$ cat src/rtl/seq_divider.sv
`timescale 1ns/1ps
// -----------------------------------------------------------------------------
// seq_divider
// Sequential restoring shift-subtract unsigned divider. Each quotient bit
// takes two cycles: SHIFT moves the next dividend bit into the partial
// remainder, and SUB conditionally subtracts the divisor and sets that bit.
// A zero divisor bypasses the iteration and reports saturated results.
//
// Ports:
//   clk          system clock, all state on the rising edge
//   reset        asynchronous active-high reset
//   start        division request, sampled only in IDLE
//   dividend     numerator, captured on the accepting edge
//   divisor      denominator, captured on the accepting edge
//   quotient     registered result, held until the next result
//   remainder    registered result, held until the next result
//   busy         high while in SHIFT, SUB or DONE
//   done         one-cycle pulse, results valid
//   div_by_zero  registered flag, updated together with quotient/remainder
// -----------------------------------------------------------------------------
module seq_divider #(
    parameter int WIDTH = 16
) (
    input  logic             clk,
    input  logic             reset,
    input  logic             start,
    input  logic [WIDTH-1:0] dividend,
    input  logic [WIDTH-1:0] divisor,
    output logic [WIDTH-1:0] quotient,
    output logic [WIDTH-1:0] remainder,
    output logic             busy,
    output logic             done,
    output logic             div_by_zero
);

    localparam int CW = $clog2(WIDTH) + 1;

    typedef enum logic [1:0] {
        IDLE  = 2'b00,
        SHIFT = 2'b01,
        SUB   = 2'b10,
        DONE  = 2'b11
    } state_t;

    state_t           state_r;
    state_t           next_state_s;

    logic [WIDTH-1:0] a_r;      // dividend being shifted out, quotient shifted in
    logic [WIDTH-1:0] b_r;      // captured divisor
    logic [WIDTH:0]   r_r;      // partial remainder, one spare bit for the shift
    logic [CW-1:0]    cnt_r;    // quotient bits still to produce

    logic             ge_s;
    logic [WIDTH:0]   diff_s;
    logic             last_s;
    logic             zero_div_s;

    assign ge_s       = (r_r >= {1'b0, b_r});
    assign diff_s     = r_r - {1'b0, b_r};
    assign last_s     = (cnt_r == CW'(1));
    assign zero_div_s = (divisor == {WIDTH{1'b0}});

    // Next-state decode for the control FSM.
    always_comb begin
        next_state_s = state_r;
        case (state_r)
            IDLE: begin
                if (start) begin
                    if (zero_div_s) begin
                        next_state_s = DONE;
                    end else begin
                        next_state_s = SHIFT;
                    end
                end else begin
                    next_state_s = IDLE;
                end
            end
            SHIFT: next_state_s = SUB;
            SUB: begin
                if (last_s) begin
                    next_state_s = DONE;
                end else begin
                    next_state_s = SHIFT;
                end
            end
            DONE:    next_state_s = IDLE;
            default: next_state_s = IDLE;
        endcase
    end

    // State register.
    always_ff @(posedge clk or posedge reset) begin
        if (reset) begin
            state_r <= IDLE;
        end else begin
            state_r <= next_state_s;
        end
    end

    // busy/done are registered from the next state so they track the state
    // register exactly while still coming straight out of flops.
    always_ff @(posedge clk or posedge reset) begin
        if (reset) begin
            busy <= 1'b0;
            done <= 1'b0;
        end else begin
            busy <= (next_state_s != IDLE);
            done <= (next_state_s == DONE);
        end
    end

    // Datapath: operand capture, shift/subtract iteration and result load.
    always_ff @(posedge clk or posedge reset) begin
        if (reset) begin
            a_r         <= {WIDTH{1'b0}};
            b_r         <= {WIDTH{1'b0}};
            r_r         <= {(WIDTH+1){1'b0}};
            cnt_r       <= {CW{1'b0}};
            quotient    <= {WIDTH{1'b0}};
            remainder   <= {WIDTH{1'b0}};
            div_by_zero <= 1'b0;
        end else begin
            case (state_r)
                IDLE: begin
                    if (start) begin
                        a_r   <= dividend;
                        b_r   <= divisor;
                        r_r   <= {(WIDTH+1){1'b0}};
                        cnt_r <= CW'(WIDTH);
                        if (zero_div_s) begin
                            quotient    <= {WIDTH{1'b1}};
                            remainder   <= dividend;
                            div_by_zero <= 1'b1;
                        end
                    end
                end
                SHIFT: begin
                    {r_r, a_r} <= {r_r[WIDTH-1:0], a_r, 1'b0};
                end
                SUB: begin
                    if (ge_s) begin
                        r_r    <= diff_s;
                        a_r[0] <= 1'b1;
                    end
                    cnt_r <= cnt_r - CW'(1);
                    // Results must include this cycle's subtract decision,
                    // so they are formed from the combinational values.
                    if (last_s) begin
                        quotient    <= {a_r[WIDTH-1:1], ge_s};
                        remainder   <= ge_s ? diff_s[WIDTH-1:0] : r_r[WIDTH-1:0];
                        div_by_zero <= 1'b0;
                    end
                end
                DONE: begin
                    cnt_r <= cnt_r;
                end
                default: begin
                    cnt_r <= {CW{1'b0}};
                end
            endcase
        end
    end

endmodule

$ cat config.mk
export PLATFORM = ihp-sg13g2
export DESIGN_NAME = seq_divider
export DESIGN_NICKNAME = d
export VERILOG_FILES = /design/src/rtl/seq_divider.sv
export SDC_FILE = /design/constraint.sdc
export NUM_CORES = 1
export LEC_CHECK = 0
export ABC_AREA = 1
export BUFFER_PORTS_ARGS = -buffer_cell sg13g2_buf_4
export CAP_MARGIN = 10
export CORE_AREA = 18 18 140 143
export DETAILED_ROUTE_END_ITERATION = 7
export DIE_AREA = 0 0 158 161
export MAX_ROUTING_LAYER = Metal4
export PLACE_DENSITY = 0.95
export SETUP_SLACK_MARGIN = 0.3
export SYNTH_ARGS = -nofsm -noshare
export SYNTH_HDL_FRONTEND = slang
export SYNTH_SLANG_ARGS = --single-unit
$ cat constraint.sdc
create_clock -name clk -period 5.9 [get_ports clk]
set_clock_uncertainty 0.05 [all_clocks]
set_input_delay 0.59 -clock clk [delete_from_list [all_inputs] [get_ports clk]]
set_output_delay 0.59 -clock clk [all_outputs]
set_load 0.02 [all_outputs]
==> impl.org <==
** Synthesis
- After synthesis, the mean cell area works out to 14.5 um2.
- Synthesized area :: 8930 um2
- Leading cell type by number of instances after synthesis :: sg13g2_nand2_1
- Synthesis inferred between 90 and 100 register bits.
- For this run, the number of Yosys warnings is 1.
- Cells taking the most area after synthesis :: sg13g2_dfrbpq_1, sg13g2_nand2_1, sg13g2_o21ai_1
- Flip-flop cell with the highest count after synthesis :: sg13g2_dfrbpq_1
- Top-area cell type share of the netlist area :: 0.499
- When the netlist entered floorplanning its net count stood at around 650.
- Post-synthesis cell type with the largest combined area :: sg13g2_dfrbpq_1
- Post-synthesis sequential area ratio :: 0.499
- Count of different cell masters after synthesis :: 26
- Number of instances in the synthesized netlist :: 616
- The commonest cells after synthesis are sg13g2_nand2_1, sg13g2_dfrbpq_1, sg13g2_o21ai_1.

** GRT
- Metal2 Track Usage GR :: 0.265
- Gr busiest metal :: Metal2
- Entering global routing, the biggest net connects 17 pins.
- The number of global-route vias before repair is 4,715.
- For this run, the total global-route usage over all layers was measured as 0.141.
- Initial antenna violation count :: 0
- Global Route Metal3 Usage :: 0.150
- The first global-routing pass estimated 30,100 um of wire.
- For this run, global-route usage on Metal4 was measured as 0.00506.
- Remaining global-route overflow :: 0

** Floorplanning
- Across the placement rows, the number of tap cells is 0.
- The die is between 150 and 200 um tall.
- Die Area :: around 25,000 um2
- Count of pins on the block boundary :: 70
- Initial standard-cell utilization of the core :: 0.608
- After floorplanning, the core was sized to cover about 15,000 um2.
- Measured along the x axis, the die boundary spans around 160 um.
- Row count :: 32

** Hold path
- Hold Startpoint :: r_r[7]
- The path class of the tightest hold or removal check is reg2reg.
- The worst hold path passes through 2 cells.
- Hold path endpoint :: r_r[7]

** STA
- Fin crit share :: 0.434
- Worst Tran Pin Value :: 0.403 ns
- Setup tns final :: 0 ns
- Setup violations remaining at the end of the flow were counted as 0.
- Upper clock frequency limit :: 391 MHz
- Hold violation count in the final report :: 0
- The max-slew violation count came to 0.
- Minimum clock period after layout :: around 2.6 ns
- Setup repair after global routing missed its margin :: false
- Post-layout worst setup margin :: approximately 3.3 ns
- Measured against its own limit, the worst slew margin works out to 0.839.
- Number of max-fanout violations in the final report :: 1

** CTS
- Total setup buffers inserted after CTS :: 0
- Deepest clock path buffer count :: 2
- The later pin in the worst-skew pair is clocked with a latency of approximately 0.34 ns.
- After clock tree synthesis, the clock-pin slew on the worst setup and hold paths is roughly 0.040 ns.
- Root buffer cell :: sg13g2_buf_4
- The number of clock buffers added by TritonCTS is 17.
- Number of buffers inserted by hold repair at cts :: 0
- Clock sink count :: between 90 and 100
- The H-tree was split into 4 levels.
- TritonCTS clock tree :: done
- CTS resizes :: 0

** Routing
- After detailed routing, the average wire length per cell comes to ~25 um.
- The routed layout has between 4,000 and 5,000 vias.
- For this block, the initial DRC count from the detailed router was around 360.
- In the routed design, unresolved DRC markers number 0.
- Final ANT Viol Nets :: 0
- Using the TritonRoute via totals, the vias-per-cell ratio works out to around 6.4.
- The first TritonRoute pass finished after 5 iterations.
- For this block, the routed nets add up to between 15,000 and 20,000 um of wire.

** Finish
- The repair_antennas step left the layout with diodes totalling 0.
- Net total in the final layout :: 765
- Final instance area :: about 10,000 um2
- From synthesis to final layout, the design area changed by 17.4%.
- Final core utilization :: 0.714
- Ratio of cells with drive above 1 in the final layout :: 0.141
- Non-filler cells, final :: 733

** Critical path
- The endpoint identified for the worst register-to-register timing path is remainder[6].
- STA classifies the critical path endpoint as a flip-flop.
- At the worst endpoint, the required time is ~6.1 ns.
- Data arrival at the endpoint of the critical path :: 2.72 ns
- In this run the critical register-to-register path is launched from b_r[0].
- Along the worst path, the maximum fanout reaches 8.
- The setup path with the least slack is of type reg2reg.
- Measured in cells, the most critical reg-to-reg path has a length of 25.
- The worst setup path is launched from a flip-flop.
- Across all register-to-register paths, the minimum setup slack is around 3.3 ns.

** Run status
- Violated checks :: fanout limit
- The flow ran to the end, but the final reports show violations.

** Placed design
- Number of cells in the design after placement :: 711
- At the end of routability-driven placement, the weighted congestion stood at about 0.64.
- Post-detail-place hpwl :: 15,000 um
- Port Buffers :: 69
- Timing analysis after detailed placement gives a worst setup slack of 3.44 ns.
- Placement Cell Area :: roughly 10,000 um2

** Power
- Summed over all cells, the static leakage comes to between 0.3 and 0.4 uW.
- In this run the power density over the cells is 263 nW/um2.
- IR analysis of the VDD net gives a maximum drop of 3.48 mV.

** Run
- Max-cap violation count :: 0
==> cells by family after synthesis <==
| group | count (synthesis) | share of synthesized area |
|---|---|---|
| buffers and inverters | 98 | 0.0729 |
| AND/OR/NAND/NOR | 280 | 0.256 |
| flip-flops | 91 | 0.499 |
| AO/OA/AOI/OAI | 130 | 0.141 |
| multiplexers | 9 | 0.0183 |
| XOR/XNOR | 8 | 0.0130 |
==> per-layer routing <==
metal	vias up	routed length, um
Metal5	-	0
Metal4	0	1230
Metal3	226	7600
Metal2	2140	9720
Metal1	2313	-
==> where the power goes <==
part / internal [uW] / switching [uW]
logic: 433 / 637
registers: 1220 / 116
clock network: 207 / 151
==> area by class of cell <==
cell class	instances	area, um2
clock buffer	17	392
clock inverter	5	27.2
fill	638	4210
inverter	69	383
multi-input combinational	427	3820
sequential	91	4460
timing repair buffer	124	1400
==> critical path, cell delays in order, from the launching register on <==
cell and delay (ns):
sg13g2_dfrbpq_1 0.21, sg13g2_inv_4 0.04, sg13g2_nor2_2 0.07, sg13g2_o21ai_1 0.10
sg13g2_nand2_2 0.06, sg13g2_nand2_2 0.06, sg13g2_nand2_2 0.05, sg13g2_nand3_1 0.10
sg13g2_nand3_1 0.09, sg13g2_nand2_2 0.06, sg13g2_nand3_1 0.06, sg13g2_nand2_2 0.08
sg13g2_nand2_2 0.04, sg13g2_nand2_2 0.07, sg13g2_nand2_2 0.04, sg13g2_nand2_2 0.06
sg13g2_nand2_2 0.04, sg13g2_nand2_2 0.06, sg13g2_nand2_2 0.06, sg13g2_nand4_1 0.34
sg13g2_buf_1 0.20, sg13g2_buf_1 0.17, sg13g2_buf_1 0.16, sg13g2_nand2_1 0.06
sg13g2_nand2_1 0.06, sg13g2_nand2_1 0.05
==> how the worst max path moves through the flow <==
| stage | startpoint | endpoint | slack, ns | cells after the start |
|---|---|---|---|---|
| finish | b_r[0] | remainder[6] | 3.34 | 25 |
| global route | b_r[0] | remainder[2] | 3.11 | 25 |
| CTS | b_r[0] | remainder[6] | 3.39 | 25 |
| detailed placement | b_r[0] | remainder[2] | 3.44 | 25 |
| global placement | divisor[4] | quotient[0] | 3.55 | 12 |
| floorplan | reset | a_r[0] | 3.48 | 1 |
==> stage by stage <==
step,total power (uW),hold slack (ns)
2_1_floorplan,2040,0.215
3_5_place_dp,2390,0.234
3_3_place_gp,2330,0.227
5_1_grt,2930,0.267
6_report,2760,0.248
4_1_cts,2750,0.247
==> flip-flops by register name (all words and copies together) (netlist names) <==
register and count:
div_by_zero 1, busy 1, quotient 16, a_r 16, b_r 16, done 1
cnt_r 5, remainder 16, state_r 2, r_r 17
==> cell usage in the layout (no fill, tap or decap), types with 22 or more instances in the layout <==
cell               n
sg13g2_nand2_1   136
sg13g2_dfrbpq_1   91
sg13g2_inv_1      72
sg13g2_o21ai_1    70
sg13g2_buf_4      70
sg13g2_buf_1      55
sg13g2_nor2b_1    36
sg13g2_nor2_1     35
sg13g2_a22oi_1    31
sg13g2_nand3_1    31
sg13g2_a21oi_1    22
Note: power is estimated with default switching activity, not from simulation.
